[src/rtl/uart_disp_pkg.sv]
// rtl/uart_disp_pkg.sv - shared codes, FSM states and window entry type for the UART display buffer
package uart_disp_pkg;

    localparam logic [7:0] ASCII_CR = 8'h0D;
    localparam logic [7:0] ASCII_BS = 8'h08;

    typedef enum logic {
        IDLE,
        HEX_LO
    } state_t;

    typedef struct packed {
        logic       valid;
        logic       is_ascii;
        logic [7:0] ch;
    } disp_entry_t;

    localparam disp_entry_t EMPTY_ENTRY = '0;

endpackage

[src/rtl/uart_char_display_buffer_if.sv]
// rtl/uart_char_display_buffer_if.sv - received-byte handshake between UART RX and the display buffer
interface uart_char_display_buffer_if;
    logic [7:0] rx_data;
    logic       rx_valid;
    logic       rx_ready;

    modport master (output rx_data, output rx_valid, input rx_ready);
    modport slave  (input rx_data, input rx_valid, output rx_ready);
endinterface

[src/rtl/display_scan_counter.sv]
// rtl/display_scan_counter.sv - prescaler and digit index for time-multiplexed display scanning
module display_scan_counter #(
    parameter int NUM_DIGITS = 4,
    parameter int SCAN_DIV   = 50000,
    localparam int IDX_W     = $clog2(NUM_DIGITS),
    localparam int PRE_W     = $clog2(SCAN_DIV)
) (
    input  logic             clk,
    input  logic             rst,
    output logic [IDX_W-1:0] index,
    output logic             tick
);

    logic [PRE_W-1:0] pre_q, pre_d;
    logic [IDX_W-1:0] idx_q, idx_d;

    always_comb begin
        tick  = (pre_q == PRE_W'(SCAN_DIV - 1));
        pre_d = tick ? '0 : pre_q + PRE_W'(1);
        idx_d = idx_q;
        if (tick) begin
            idx_d = (idx_q == IDX_W'(NUM_DIGITS - 1)) ? '0 : idx_q + IDX_W'(1);
        end
    end

    always_ff @(posedge clk or posedge rst) begin
        if (rst) begin
            pre_q <= '0;
            idx_q <= '0;
        end else begin
            pre_q <= pre_d;
            idx_q <= idx_d;
        end
    end

    assign index = idx_q;

endmodule

[src/rtl/uart_char_display_buffer.sv]
// rtl/uart_char_display_buffer.sv - scrolling character window fed by UART RX, scanned onto one decoder
module uart_char_display_buffer
    import uart_disp_pkg::*;
#(
    parameter int NUM_DIGITS = 4,
    parameter int SCAN_DIV   = 50000
) (
    input  logic                          clk,
    input  logic                          rst,
    uart_char_display_buffer_if.slave     rx,
    input  logic                          mode_hex,
    input  logic                          clear,
    output logic [7:0]                    char_out,
    output logic                          asci_or_hexa,
    output logic [NUM_DIGITS-1:0]         digit_en_n
);

    localparam int IDX_W = $clog2(NUM_DIGITS);

    state_t               state_q, state_d;
    logic [3:0]           lo_q, lo_d;
    disp_entry_t          win_q [NUM_DIGITS];
    disp_entry_t          win_d [NUM_DIGITS];
    logic [7:0]           char_q, char_d;
    logic                 asc_q, asc_d;
    logic [NUM_DIGITS-1:0] en_q, en_d;

    logic [IDX_W-1:0]     scan_idx;
    logic                 scan_tick_unused;
    logic                 rdy;
    logic                 accept;
    logic                 push, pop, wipe;
    disp_entry_t          push_e;
    disp_entry_t          lit;

    display_scan_counter #(
        .NUM_DIGITS (NUM_DIGITS),
        .SCAN_DIV   (SCAN_DIV)
    ) u_scan (
        .clk   (clk),
        .rst   (rst),
        .index (scan_idx),
        .tick  (scan_tick_unused)
    );

    assign rdy         = (state_q == IDLE);
    assign accept      = rx.rx_valid & rdy;
    assign rx.rx_ready = rdy;

    always_comb begin
        state_d = state_q;
        lo_d    = lo_q;
        win_d   = win_q;
        push    = 1'b0;
        pop     = 1'b0;
        wipe    = 1'b0;
        push_e  = EMPTY_ENTRY;

        // clear beats everything, including a pending low nibble
        if (clear) begin
            wipe    = 1'b1;
            state_d = IDLE;
        end else begin
            case (state_q)
                IDLE: begin
                    if (accept) begin
                        if (mode_hex) begin
                            push    = 1'b1;
                            push_e  = '{valid: 1'b1, is_ascii: 1'b0, ch: {4'h0, rx.rx_data[7:4]}};
                            lo_d    = rx.rx_data[3:0];
                            state_d = HEX_LO;
                        end else if (rx.rx_data == ASCII_CR) begin
                            wipe = 1'b1;
                        end else if (rx.rx_data == ASCII_BS) begin
                            pop = 1'b1;
                        end else begin
                            push   = 1'b1;
                            push_e = '{valid: 1'b1, is_ascii: 1'b1, ch: rx.rx_data};
                        end
                    end
                end
                HEX_LO: begin
                    push    = 1'b1;
                    push_e  = '{valid: 1'b1, is_ascii: 1'b0, ch: {4'h0, lo_q}};
                    state_d = IDLE;
                end
                default: state_d = IDLE;
            endcase
        end

        if (wipe) begin
            for (int i = 0; i < NUM_DIGITS; i++) win_d[i] = EMPTY_ENTRY;
        end else if (push) begin
            for (int i = NUM_DIGITS - 1; i > 0; i--) win_d[i] = win_q[i-1];
            win_d[0] = push_e;
        end else if (pop) begin
            for (int i = 0; i < NUM_DIGITS - 1; i++) win_d[i] = win_q[i+1];
            win_d[NUM_DIGITS-1] = EMPTY_ENTRY;
        end
    end

    // blank digits keep the last character so the decoder input stays quiet
    always_comb begin
        lit    = win_q[scan_idx];
        char_d = lit.valid ? lit.ch : char_q;
        asc_d  = lit.valid ? lit.is_ascii : asc_q;
        en_d   = lit.valid ? ~(NUM_DIGITS'(1) << scan_idx) : '1;
    end

    always_ff @(posedge clk or posedge rst) begin
        if (rst) begin
            state_q <= IDLE;
            lo_q    <= '0;
            for (int i = 0; i < NUM_DIGITS; i++) win_q[i] <= EMPTY_ENTRY;
            char_q  <= 8'h00;
            asc_q   <= 1'b1;
            en_q    <= '1;
        end else begin
            state_q <= state_d;
            lo_q    <= lo_d;
            win_q   <= win_d;
            char_q  <= char_d;
            asc_q   <= asc_d;
            en_q    <= en_d;
        end
    end

    assign char_out     = char_q;
    assign asci_or_hexa = asc_q;
    assign digit_en_n   = en_q;

endmodule

[src/flat_wrapper.sv]
// flat-port wrapper written by rule: the top's interface ports become plain ports
module uart_char_display_buffer_flat import uart_disp_pkg::*;
#(
    parameter int NUM_DIGITS = 4,
    parameter int SCAN_DIV   = 50000
)
  (clk, rst, mode_hex, clear, char_out, asci_or_hexa, digit_en_n, rx_rx_data, rx_rx_valid, rx_rx_ready);
  uart_char_display_buffer_if rx_i ();
  input  logic clk;
  input  logic rst;
  input  logic mode_hex;
  input  logic clear;
  output logic [7:0] char_out;
  output logic asci_or_hexa;
  output logic [NUM_DIGITS-1:0] digit_en_n;
  input wire logic [$bits(rx_i.rx_data)-1:0] rx_rx_data;
  input wire logic [$bits(rx_i.rx_valid)-1:0] rx_rx_valid;
  output wire logic [$bits(rx_i.rx_ready)-1:0] rx_rx_ready;
  assign rx_i.rx_data = rx_rx_data;
  assign rx_i.rx_valid = rx_rx_valid;
  assign rx_rx_ready = rx_i.rx_ready;
  uart_char_display_buffer #(.NUM_DIGITS(NUM_DIGITS), .SCAN_DIV(SCAN_DIV)) u_core (.clk(clk), .rst(rst), .rx(rx_i), .mode_hex(mode_hex), .clear(clear), .char_out(char_out), .asci_or_hexa(asci_or_hexa), .digit_en_n(digit_en_n));
endmodule
[config.mk]
export PLATFORM = asap7
export DESIGN_NAME = uart_char_display_buffer_flat
export DESIGN_NICKNAME = d
export VERILOG_FILES = /design/src/rtl/uart_disp_pkg.sv /design/src/rtl/uart_char_display_buffer_if.sv /design/src/rtl/display_scan_counter.sv /design/src/rtl/uart_char_display_buffer.sv /design/src/flat_wrapper.sv
export SDC_FILE = /design/constraint.sdc
export NUM_CORES = 1
export LEC_CHECK = 0
export BUFFER_PORTS_ARGS = -buffer_cell BUFx2_ASAP7_75t_R
export CAP_MARGIN = 20
export CORE_MARGIN = 1
export CORE_UTILIZATION = 57
export CORNER = BC
export CTS_BUF_LIST = BUFx4_ASAP7_75t_R BUFx8_ASAP7_75t_R
export DETAILED_ROUTE_END_ITERATION = 8
export PLACE_DENSITY = 0.79
export SYNTH_ARGS = -nofsm -noshare
export SYNTH_HDL_FRONTEND = slang
export SYNTH_SLANG_ARGS = --single-unit
[constraint.sdc]
# times in ps, capacitances in fF
create_clock -name clk -period 210 [get_ports clk]
set_input_delay 21 -clock clk [delete_from_list [all_inputs] [get_ports clk]]
set_output_delay 21 -clock clk [all_outputs]
set_load 1 [all_outputs]
==> metrics.md, run 1 <==
| Metric | Value |
|---|---|
| Final setup TNS | `0 ps` |
| Fraction of layout instances using a drive strength above 1 | `0.321` |
| Worst slew margin | `0.612` |
| Number of global-route vias before repair | `around 3700` |
| Worst r2r src | `u_core.u_scan.pre_q[0]$_DFF_PP0_` |
| Fmax | `a little under 5000 MHz` |
| DRC Markers | `0` |
| # setup viols final | `0` |
| Tmin final | `roughly 210 ps` |
| DR pass1 iterations | `4` |
| Port bufs | `26` |
| Setup slack after layout | `roughly 3.1 ps` |
| Reg2Reg Depth | `5` |
| CTS H-tree lvls | `3` |
| Critical path arrival | `242 ps` |
| Setup crit end | `u_core.u_scan.pre_q[14]$_DFF_PP0_` |
| Final slew viol count | `0` |
| Routed M3 length | `526 µm` |
| Die Height | `12.2 µm` |
| Detail Route Antenna Nets | `0` |
| Worst setup EP type | `flip-flop` |
| Setup Skew | `3.81 ps` |
| Root cell of the clock tree | `BUFx4` |
| Final hold slack | `between 2 and 2.5 ps` |
| Final Hold Violating Endpoints | `0` |
| Finished Core Util | `0.681` |
| Synth warn | `1` |
| Required @ worst endpoint | `245 ps` |
| PwrDens | `14800 nW/µm²` |
| 1st-iter DRT viols | `140` |
| DRT M2 WL | `between 300 and 400 µm` |
| Die Wd | `roughly 12 µm` |
| Critical path startpoint category | `flip-flop` |
| Critical Path Fanout Max | `3` |
| Clock sinks | `76` |
| RSZ-0062 raised after global routing | `false` |
| Register area share after synthesis | `0.485` |
| Cell Area, Synth | `59.4 µm²` |
| Die Area | `about 150 µm²` |
| Outcome | `complete, no violations` |
| Crit path from | `u_core.u_scan.pre_q[0]$_DFF_PP0_` |
| Setup CP Type | `flip-flop to flip-flop` |
| Worst VDD drop | `about 6.7 mV` |
| Fin area | `a little under 70 µm²` |
| CORE AREA | `a little over 100 µm²` |
| Longest Clk Path Bufs | `2` |
| Pre-CTS WS | `2.17 ps` |
| FF-to-FF setup slack | `just over 3 ps` |
| Worst hold stages | `3` |
| Synthesis-stage register bit count | `76` |
| Worst-Margin Slew | `124 ps` |
| Total GRT Usage | `0.0891` |
| WL/cell | `1.76 µm` |
| Synth Instances | `~400` |
| GRT overflow | `0` |
| Post-layout nets | `approximately 530` |
| Hpwl dp | `750 µm` |
| Worst flop-to-flop path endpoint | `u_core.u_scan.pre_q[14]$_DFF_PP0_` |
| Synthesized area per cell | `0.150 µm²` |
| Post-synth cell types | `34` |
| I/O pin count | `27` |
| TritonCTS clock tree | `done` |
| Pleak | `between 30 and 40 nW` |
| GPL Wtd Cong | `~0.55` |
| CTS buffer count | `9` |
| Worst hold start | `rx_rx_data[7]` |
| Layout area overhead | `16.2%` |
| Row Count | `37` |
| Clock Latency Late Sink | `just under 50 ps` |
| Max-Cap Viols | `0` |
| Placed Area | `66.9 µm²` |
| Clock-pin slew on the worst setup and hold paths | `between 15 and 20 ps` |
| Hold Crit Class | `primary input to flip-flop` |
| M4 WL | `approximately 110 µm` |
| Antenna fix cells | `0` |
| Starting Density | `0.586` |
| Vias per cell | `about 6.9` |
| First-pass GRT wire length | `between 1500 and 2000 µm` |
| Via Count | `approximately 4000` |
| Fin crit share | `0.985` |
| Largest net degree at the start of global routing | `37` |
| WL final | `just over 1000 µm` |
-- flip-flops by register name (all words and copies together) (netlist names) --
register,cells
u_core.asci_or_hexa,1
u_core.char_out,8
u_core.digit_en_n,4
u_core.lo_q,4
u_core.state_q,1
u_core.u_scan.index,2
u_core.u_scan.pre_q,16
u_core.win_q,40
-- what timing repair did --
action / CTS / global route
pin swaps: 1 / 3
resized for setup: 0 / 1
setup buffers: 0 / 1
hold buffers: 7 / 1
hold endpoints to repair: 14 / 1
endpoints found under the setup margin: 1 / 3
cloned: 0 / 0
-- power by group --
part / internal (W) / switching [W]
Clock: 0.000130 / 0.000204
Sequential: 0.000435 / 0.0000378
Combinational: 0.000103 / 0.000115
Total: 0.000668 / 0.000356
-- cells in the final DEF (no fill, tap or decap) --
master       count
DFFASRHQNx1     76
TIEHIx1         76
INVx1           53
BUFx2           34
OA21x2          29
NAND2x1         26
OR4x1           21
OA211x2         21
OR3x1           20
BUFx3           19
AOI22x1         15
OAI22x1         11
AO21x1          10
OAI21x1         10
BUFx4           10
AND3x1           8
NOR2x1           7
OR2x2            7
AND2x2           7
XNOR2x2          7
AND4x1           6
OA22x2           6
XOR2x2           5
INVx2            4
BUFx6f           4
AOI21x1          3
AO22x1           3
AO32x1           3
AO222x2          2
OR4x2            2
OR3x4            2
INVx5            2
NOR3x1           1
OR5x1            1
OA222x2          1
NAND3x1          1
OR5x2            1
AO21x2           1
INVx4            1
INVx3            1
-- Yosys cell counts, drive strengths merged --
cell type / n / area, µm²
AND2: 7 / 0.612
AND3: 8 / 0.700
AND4: 6 / 0.612
AO21: 11 / 0.977
AO22: 3 / 0.394
AO222: 2 / 0.350
AO32: 3 / 0.350
AOI21: 3 / 0.350
AOI22: 15 / 2.19
BUF: 28 / 2.04
DFFASRHQN: 76 / 28.8
INV: 55 / 2.42
NAND2: 26 / 2.27
NAND3: 1 / 0.160
NOR2: 7 / 0.612
NOR3: 1 / 0.160
OA21: 29 / 2.96
OA211: 21 / 2.45
OA22: 6 / 0.875
OA222: 1 / 0.175
OAI21: 10 / 1.17
OAI22: 11 / 1.60
OR2: 7 / 0.612
OR3: 22 / 2.01
OR4: 23 / 2.36
OR5: 2 / 0.248
TIEHI: 1 / 0.0437
XNOR2: 7 / 1.12
XOR2: 5 / 0.802
-- per-layer routing --
layer	vias up	part of all wire	GRT usage
M1	1546	-	-
M3	220	0.51	0.176
M4	17	0.10	0.0238
M6	0	0	0
M7	-	0	0
M5	0	0.019	0.0260
M2	2281	0.37	0.213
-- worst min-delay path by stage --
stage | end | slack (ps)
4_1_cts | u_core.lo_q[1]$_DFFE_PP0P_ | 0.7
6_report | u_core.win_q[37]$_DFFE_PP0P_ | 2
2_1_floorplan | u_core.win_q[36]$_DFFE_PP0P_ | 24
3_3_place_gp | u_core.win_q[26]$_DFFE_PP0P_ | 41
5_1_grt | u_core.win_q[37]$_DFFE_PP0P_ | 0.06
3_5_place_dp | u_core.lo_q[1]$_DFFE_PP0P_ | 41
-- critical path, cell delays in order (launching register included) --
cell,delay [ps]
DFFASRHQNx1,45
OR5x2,43
OR4x2,34
OR4x1,33
XOR2x2,26
AND2x2,14
-- cell families (layout without fill, tap and decap cells) --
group	count (synthesis)	after routing	synth area share
AO/OA/AOI/OAI	115	115	0.233
AND/OR/NAND/NOR	110	110	0.174
buffers and inverters	83	128	0.0751
flip-flops	76	76	0.485
XOR/XNOR	12	12	0.0324
other	1	76	0.000736
-- through the flow --
| stage | total power, W | instances |
|---|---|---|
| finish | 0.00102 | 591 |
| global route | 0.00106 | 591 |
| CTS | 0.00103 | 589 |
| detailed placement | 0.000699 | 566 |
| global placement | 0.000696 | 566 |
| floorplan | 0.000656 | 472 |
-- layout make-up --
type                    instances  area, µm²
fillers                       534       32.3
multi-input cells             237       26.1
repair buffers                 57       4.72
clock inverters                 6      0.481
inverters                      55       2.43
flip-flops and latches         76       28.8
tie cells                      76       3.32
clock buffers                  10       1.02
well taps                      74       2.16
No activity file was read; power rests on OpenSTA's default activity.
==> run 2, diff against run 1 <==
--- a/config.mk
+++ b/config.mk
@@ -5,14 +5,15 @@
 export SDC_FILE = /design/constraint.sdc
 export NUM_CORES = 1
 export LEC_CHECK = 0
-export BUFFER_PORTS_ARGS = -buffer_cell BUFx2_ASAP7_75t_R
+export BUFFER_PORTS_ARGS = -buffer_cell BUFx3_ASAP7_75t_R
 export CAP_MARGIN = 20
 export CORE_MARGIN = 1
-export CORE_UTILIZATION = 57
+export CORE_UTILIZATION = 45
 export CORNER = BC
 export CTS_BUF_LIST = BUFx4_ASAP7_75t_R BUFx8_ASAP7_75t_R
 export DETAILED_ROUTE_END_ITERATION = 8
-export PLACE_DENSITY = 0.79
+export PLACE_DENSITY = 0.65
+export REMOVE_ABC_BUFFERS = 1
 export SYNTH_ARGS = -nofsm -noshare
 export SYNTH_HDL_FRONTEND = slang
 export SYNTH_SLANG_ARGS = --single-unit
==> run 2 against run 1 <==
Against the previous run:
- maximum frequency down 0.16%
- global-route usage down 0.93 points
- utilization down 14 points
- clock skew down 0.90 ps
- worst setup slack worse by 0.34 ps
- clock power up 5%
- clock-buffer cell count up 3
- hold slack better by 1.7 ps
- wire length up 8.9%
- sequential cell count unchanged
- largest cell class unchanged
==> metrics.md, run 2 (synthesis gave the netlist of run 1 again) <==
| Metric | Value |
|---|---|
| Final hold slack | `3.94 ps (+1.72 ps)` |
| Biggest register | `u_core.win_q` |
| Via Count | `4133 (+1.7%)` |
| Post-layout nets | `530 (+0.95%)` |
| Total GRT Usage | `0.0798 (-0.00931)` |
| Highest-count cells in the layout ignoring fill and taps | `DFFASRHQNx1 (76), TIEHIx1 (76), INVx1 (53)` |
| PwrDens | `15000 nW/µm² (+1.4%)` |
| I/O pin count | `27 (unchanged)` |
| Max FFs per register | `40 (unchanged)` |
| Die Wd | `13.5 µm (+10%)` |
| Longest Clk Path Bufs | `2 (unchanged)` |
| TritonCTS clock tree | `done` |
| Critical path startpoint category | `flip-flop` |
| Worst-Margin Slew | `116 ps (-8.50 ps)` |
| Die Area | `182 µm² (+22%)` |
| M4 WL | `103 µm (-3.7%)` |
| Required @ worst endpoint | `244 ps (about the same)` |
| CTS buffer count | `9 (unchanged)` |
| Hpwl dp | `808 µm (+7.8%)` |
| DR pass1 iterations | `4 (unchanged)` |
| Outcome | `complete, no violations` |
| Fmax | `4830 MHz (-0.16%)` |
| DRT M2 WL | `483 µm (+26%)` |
| Tmin final | `207 ps (+0.340 ps)` |
| Fin crit share | `0.987 (+0.00162)` |
| Vias per cell | `6.83 (-0.66%)` |
| First-pass GRT wire length | `1840 µm (+5.9%)` |
| GPL Wtd Cong | `0.545 (-0.89%)` |
| Final slew viol count | `0 (unchanged)` |
| Worst slew margin | `0.639 (+0.0265)` |
| Max-Cap Viols | `0 (unchanged)` |
| Worst VDD drop | `4.93 mV (-27%)` |
| Port bufs | `26 (unchanged)` |
| WL/cell | `1.87 µm (+6.3%)` |
| Row Count | `42 (+14%)` |
| Setup CP Type | `flip-flop to flip-flop` |
| CORE AREA | `130 µm² (+28%)` |
| Setup Skew | `2.91 ps (-0.904 ps)` |
| Layout area overhead | `18.1%` |
| RSZ-0062 raised after global routing | `false` |
| Pre-CTS WS | `2.07 ps (-0.102 ps)` |
| Number of global-route vias before repair | `3646 (-1.4%)` |
| DRC Markers | `0 (unchanged)` |
| Largest net degree at the start of global routing | `33 (-11%)` |
| Critical path arrival | `241 ps (about the same)` |
| Finished Core Util | `0.541 (-0.141)` |
| Die Height | `13.5 µm (+10%)` |
| Clock-pin slew on the worst setup and hold paths | `17 ps (-2 ps)` |
| Root cell of the clock tree | `BUFx4` |
| WL final | `1130 µm (+8.9%)` |
| Clock sinks | `76 (unchanged)` |
| Hold Crit Class | `primary input to flip-flop` |
| Fraction of layout instances using a drive strength above 1 | `0.326 (+0.00521)` |
| GRT overflow | `0 (unchanged)` |
| Worst setup EP type | `flip-flop` |
| Critical Path Fanout Max | `4 (+1)` |
| Setup slack after layout | `2.76 ps (-0.340 ps)` |
| Detail Route Antenna Nets | `0 (unchanged)` |
| # setup viols final | `0 (unchanged)` |
| Footprint of the multi-input gates | `26.1 µm² (unchanged)` |
| Routed M3 length | `520 µm (-1.1%)` |
| Register area | `28.8 µm² (unchanged)` |
| Starting Density | `0.458 (-0.128)` |
| Fin area | `70.2 µm² (+1.6%)` |
| Antenna fix cells | `0 (unchanged)` |
| Pleak | `34.4 nW (+2.9%)` |
| Final Hold Violating Endpoints | `0 (unchanged)` |
| Number of fill cells | `691 (+29%)` |
| Clock Latency Late Sink | `47 ps (about the same)` |
| 1st-iter DRT viols | `111 (-21%)` |
| Placed Area | `67.7 µm² (+1.2%)` |
| CTS H-tree lvls | `3 (unchanged)` |
run 2: cell count changes in the layout (fill, tap and decap cells not counted):
| cell | change |
|---|---|
| BUFx4 | +1 |
| BUFx2 | -22 |
| BUFx3 | +28 |
| BUFx6f | -1 |
| INVx5 | -2 |
| BUFx8 | +2 |
| INVx4 | -1 |
| INVx3 | -1 |
run 2: worst max-delay path, cell delays in order (launching register included):
cell	delay (ps)
DFFASRHQNx1	44
OR5x2	44
OR4x2	34
BUFx3	16
OR3x4	33
XNOR2x2	21
run 2: power breakdown:
group	internal (W)	switching, W	total, W	leakage [nW]
Combinational	0.000112	0.000118	0.000230	24.8
Sequential	0.000436	0.0000382	0.000475	8.34
Clock	0.000170	0.000181	0.000351	1.21
Total	0.000718	0.000337	0.00106	34.4
run 2: per-layer routing:
| layer | vias up | global-route usage | share of wire |
|---|---|---|---|
| M7 | - | 0 | 0 |
| M6 | 0 | 0 | 0 |
| M5 | 0 | 0.0259 | 0.020 |
| M4 | 25 | 0.0188 | 0.091 |
| M3 | 222 | 0.146 | 0.46 |
| M2 | 2331 | 0.204 | 0.43 |
| M1 | 1555 | - | - |
run 2: what timing repair did:
action                                  4_1_cts  5_1_grt
endpoints found under the hold margin        29        1
hold buffers                                 11        1
gates resized for setup                       0        1
endpoints found under the setup margin        1        3
setup buffers                                 0        0
pin swaps                                     3        1
run 2: worst paths after layout:
| path | slack, ps | end | cells past startpoint | start |
|---|---|---|---|---|
| max | 3 | u_core.u_scan.pre_q[13]$_DFF_PP0_ | 5 | u_core.u_scan.pre_q[0]$_DFF_PP0_ |
| max in group asynchronous | 137 | u_core.win_q[27]$_DFFE_PP0P_ | 4 | rst |
| min reg2reg | 41 | u_core.win_q[26]$_DFFE_PP0P_ | 1 | u_core.win_q[26]$_DFFE_PP0P_ |
| min | 4 | u_core.win_q[35]$_DFFE_PP0P_ | 3 | rx_rx_data[5] |
| min in group asynchronous | 6 | u_core.win_q[9]$_DFFE_PP0P_ | 3 | rst |
| max reg2reg | 3 | u_core.u_scan.pre_q[13]$_DFF_PP0_ | 5 | u_core.u_scan.pre_q[0]$_DFF_PP0_ |
run 2: final cells by class:
cell class / count / area share
Sequential cell: 76 / 0.411
Multi-Input combinational cell: 237 / 0.373
Tap cell: 84 / 0.0349
Timing Repair Buffer: 62 / 0.0773
Inverter: 55 / 0.0347
Tie cell: 76 / 0.0474
Clock inverter: 2 / 0.00166
Clock buffer: 13 / 0.0210
run 2: stage by stage:
step	std cells	total power [W]	TNS (ps)
after floorplan	444	0.000648	-1690
final	605	0.00106	0
after CTS	604	0.00106	0
after detailed placement	578	0.000710	0
after global placement	578	0.000708	0
after global routing	605	0.00109	0
==> run 3, diff against run 2 <==
--- a/config.mk
+++ b/config.mk
@@ -5,6 +5,7 @@
 export SDC_FILE = /design/constraint.sdc
 export NUM_CORES = 1
 export LEC_CHECK = 0
+export ABC_AREA = 1
 export BUFFER_PORTS_ARGS = -buffer_cell BUFx3_ASAP7_75t_R
 export CAP_MARGIN = 20
 export CORE_MARGIN = 1
@@ -12,8 +13,11 @@
 export CORNER = BC
 export CTS_BUF_LIST = BUFx4_ASAP7_75t_R BUFx8_ASAP7_75t_R
 export DETAILED_ROUTE_END_ITERATION = 8
+export GPL_TIMING_DRIVEN = 0
 export PLACE_DENSITY = 0.65
 export REMOVE_ABC_BUFFERS = 1
 export SYNTH_ARGS = -nofsm -noshare
 export SYNTH_HDL_FRONTEND = slang
+export SYNTH_HIERARCHICAL = 1
+export SYNTH_MINIMUM_KEEP_SIZE = 0
 export SYNTH_SLANG_ARGS = --single-unit
==> run 3 against run 2 <==
Against the previous run:
- via count is 20% higher
- die area is 20% higher
- maximum frequency is 2.3% higher
- global-route usage is 0.22 points higher
- critical endpoint is now u_core/win_q[16]$_DFFE_PP0P_
- critical path depth is 3 higher
- clock skew is 0.64 ps higher
==> metrics.md, run 3 <==
| Metric | Value |
|---|---|
| Fraction of layout instances using a drive strength above 1 | `0.202 (-0.125)` |
| GPL Wtd Cong | `0.546 (+0.15%)` |
| Synthesized area per cell | `0.131 µm² (-13%)` |
| 1st-iter DRT viols | `87 (-22%)` |
| Critical path startpoint category | `flip-flop` |
| DR pass1 iterations | `4 (unchanged)` |
| # setup viols final | `0 (unchanged)` |
| Pleak | `42.7 nW (+24%)` |
| Final slew viol count | `0 (unchanged)` |
| Max-Cap Viols | `0 (unchanged)` |
| CORE AREA | `158 µm² (+21%)` |
| Vias per cell | `6.29 (-7.9%)` |
| Sequence of cells on the critical path | `AND3x4 -> INVx2 -> OA21x2 -> NAND2x2 -> INVx6 -> BUFx3 -> NOR2x1 -> AOI21x1` |
| I/O pin count | `27 (unchanged)` |
| Row Count | `46 (+9.5%)` |
| Most common cell after layout, fill and taps aside | `NAND2x1` |
| Final Hold Violating Endpoints | `0 (unchanged)` |
| Post-layout nets | `707 (+33%)` |
| Cell Area, Synth | `73.3 µm² (+23%)` |
| Largest net degree at the start of global routing | `35 (+6.1%)` |
| Biggest register | `u_core/win_q` |
| Worst slew margin | `0.647 (+0.00835)` |
| Die Area | `218 µm² (+20%)` |
| Setup Skew | `3.55 ps (+0.643 ps)` |
| Finished Core Util | `0.550 (+0.00932)` |
| DRT M2 WL | `577 µm (+19%)` |
| CTS buffer count | `9 (unchanged)` |
| Internal power | `0.000686 W (-4.5%)` |
| Fin crit share | `0.965 (-0.0219)` |
| Routed M3 length | `672 µm (+29%)` |
| Fmax | `4930 MHz (+2.3%)` |
| Setup crit end | `u_core/win_q[16]$_DFFE_PP0P_` |
| Gate power share | `0.285 (+0.067)` |
| Max FFs per register | `40 (unchanged)` |
| Required @ worst endpoint | `245 ps (about the same)` |
| Switching portion of total power | `0.394 (+0.0749)` |
| TritonCTS clock tree | `done` |
| Clock Latency Late Sink | `49 ps (+2 ps)` |
| First-pass GRT wire length | `2260 µm (+22%)` |
| RSZ-0062 raised after global routing | `false` |
| Clock sinks | `76 (unchanged)` |
| Clock share of power | `0.316 (-0.017)` |
| WL final | `1390 µm (+22%)` |
| WL/cell | `1.75 µm (-6.3%)` |
| Total power | `0.00113 W (+7.4%)` |
| Via Count | `4977 (+20%)` |
| Synth Instances | `561 (+41%)` |
| Non-filler cells, final | `791 (+31%)` |
| Final hold slack | `1.37 ps (-2.58 ps)` |
| CP peak stage delay | `56 ps (+12 ps)` |
| Worst-Margin Slew | `113 ps (-2.67 ps)` |
| M4 WL | `112 µm (+8.7%)` |
| Layout area overhead | `18.3%` |
| Worst flop-to-flop path endpoint | `u_core/win_q[16]$_DFFE_PP0P_` |
| Slowest-stage cell, CP | `DFFASRHQNx1` |
| Critical Path Fanout Max | `6 (+2)` |
| Root cell of the clock tree | `BUFx4` |
| Hold Crit Class | `primary input to flip-flop` |
| Number of global-route vias before repair | `4594 (+26%)` |
| Crit path from | `u_core/state_q$_DFF_PP0_` |
| Longest Clk Path Bufs | `2 (unchanged)` |
| CTS H-tree lvls | `3 (unchanged)` |
| Detail Route Antenna Nets | `0 (unchanged)` |
| DRC Markers | `0 (unchanged)` |
| FF-to-FF setup slack | `7 ps (+5 ps)` |
| Outcome | `complete, no violations` |
| Port bufs | `26 (unchanged)` |
| Worst setup EP type | `flip-flop` |
| Synth warn | `34 (+33)` |
| Worst VDD drop | `4.13 mV (-16%)` |
| Die Height | `14.8 µm (+9.4%)` |
| Starting Density | `0.465 (+0.00687)` |
| Switching pwr | `0.000447 W (+33%)` |
| Tmin final | `203 ps (-4.60 ps)` |
| Setup CP Type | `flip-flop to flip-flop` |
| Total GRT Usage | `0.0820 (+0.00219)` |
| Seq pwr share | `0.399 (-0.051)` |
| Antenna fix cells | `0 (unchanged)` |
| Die Wd | `14.8 µm (+9.4%)` |
| Critical path arrival | `238 ps (-3 ps)` |
| Hpwl dp | `920 µm (+14%)` |
| Reg2Reg Depth | `8 (+3)` |
| Placed insts | `732 (+27%)` |
| Worst r2r src | `u_core/state_q$_DFF_PP0_` |
| Clock-pin slew on the worst setup and hold paths | `21 ps (+4 ps)` |
| PwrDens | `13100 nW/µm² (-13%)` |
| Highest-count cells in the layout ignoring fill and taps | `NAND2x1 (97), NOR2x1 (85), INVx1 (82)` |
| GRT overflow | `0 (unchanged)` |
[run 3: cell types whose count changed in the layout (fill, tap and decap cells not counted), sizes merged, moves of 12 or more]
cell,previous run,this run
NOR2,7,94
NAND2,26,104
INV,57,99
AOI21,3,39
OA21,29,5
OR4,23,0
AO21,11,33
OA211,21,0
OR3,22,2
AOI22,15,3
[run 3: timing repair]
item | in CTS | in global routing
setup buffers | 20 | 9
hold endpoints to repair | 45 | 0
pin swaps | 4 | 2
setup endpoints to repair | 50 | 33
gates resized for setup | 13 | 4
gates cloned | 2 | 1
hold buffers | 11 | 0
[run 3: routing by layer]
layer / vias up / GRT usage / share of wire
M4: 19 / 0.0172 / 0.081
M5: 0 / 0.0218 / 0.017
M1: 1932 / - / -
M6: 0 / 0 / 0
M7: - / 0 / 0
M2: 2791 / 0.203 / 0.42
M3: 235 / 0.159 / 0.49
[run 3: layout make-up]
type	instances	area (µm²)
Sequential cell	76	28.8
Timing Repair inverter	1	0.0583
Fill cell	888	70.9
Inverter	93	4.37
Tie cell	76	3.32
Timing Repair Buffer	71	7.19
Tap cell	92	2.68
Clock buffer	9	0.919
Clock inverter	7	1.11
Multi-Input combinational cell	366	38.2
[run 3: worst min-delay path by stage]
stage | start | end | cells after the start
3_3_place_gp | u_core/win_q[6]$_DFFE_PP0P_ | u_core/win_q[6]$_DFFE_PP0P_ | 1
3_5_place_dp | u_core/win_q[8]$_DFFE_PP0P_ | u_core/win_q[8]$_DFFE_PP0P_ | 1
4_1_cts | rx_rx_data[7] | u_core/win_q[37]$_DFFE_PP0P_ | 5
2_1_floorplan | rx_rx_data[0] | u_core/lo_q[0]$_DFFE_PP0P_ | 1
6_report | rx_rx_data[5] | u_core/win_q[35]$_DFFE_PP0P_ | 5
5_1_grt | rx_rx_data[7] | u_core/win_q[37]$_DFFE_PP0P_ | 5
[run 3: metrics by stage]
stage	instance area [µm²]	setup WS (ps)	setup TNS (ps)
5_1_grt	86.7	1.28	0
4_1_cts	85.5	0.574	0
3_5_place_dp	80.1	-92.6	-3501
2_1_floorplan	74.0	-80.0	-2600
3_3_place_gp	79.0	-134	-4951
6_report	86.7	7.36	0
[run 3: critical path, delay by kind of cell, from the launching register on]
family	cells	cell delay, ps
flip-flops	1	56
AO/OA/AOI/OAI	2	34
buffers and inverters	3	34
AND/OR/NAND/NOR	3	58
[run 3: power groups by stage]
| stage | clock network, W | logic (W) | registers (W) |
|---|---|---|---|
| 6_report | 0.000358 | 0.000323 | 0.000453 |
| 5_1_grt | 0.000380 | 0.000340 | 0.000455 |
| 4_1_cts | 0.000363 | 0.000316 | 0.000453 |
| 3_5_place_dp | 0 | 0.000289 | 0.000465 |
| 3_3_place_gp | 0 | 0.000280 | 0.000465 |
| 2_1_floorplan | 0 | 0.000228 | 0.000463 |
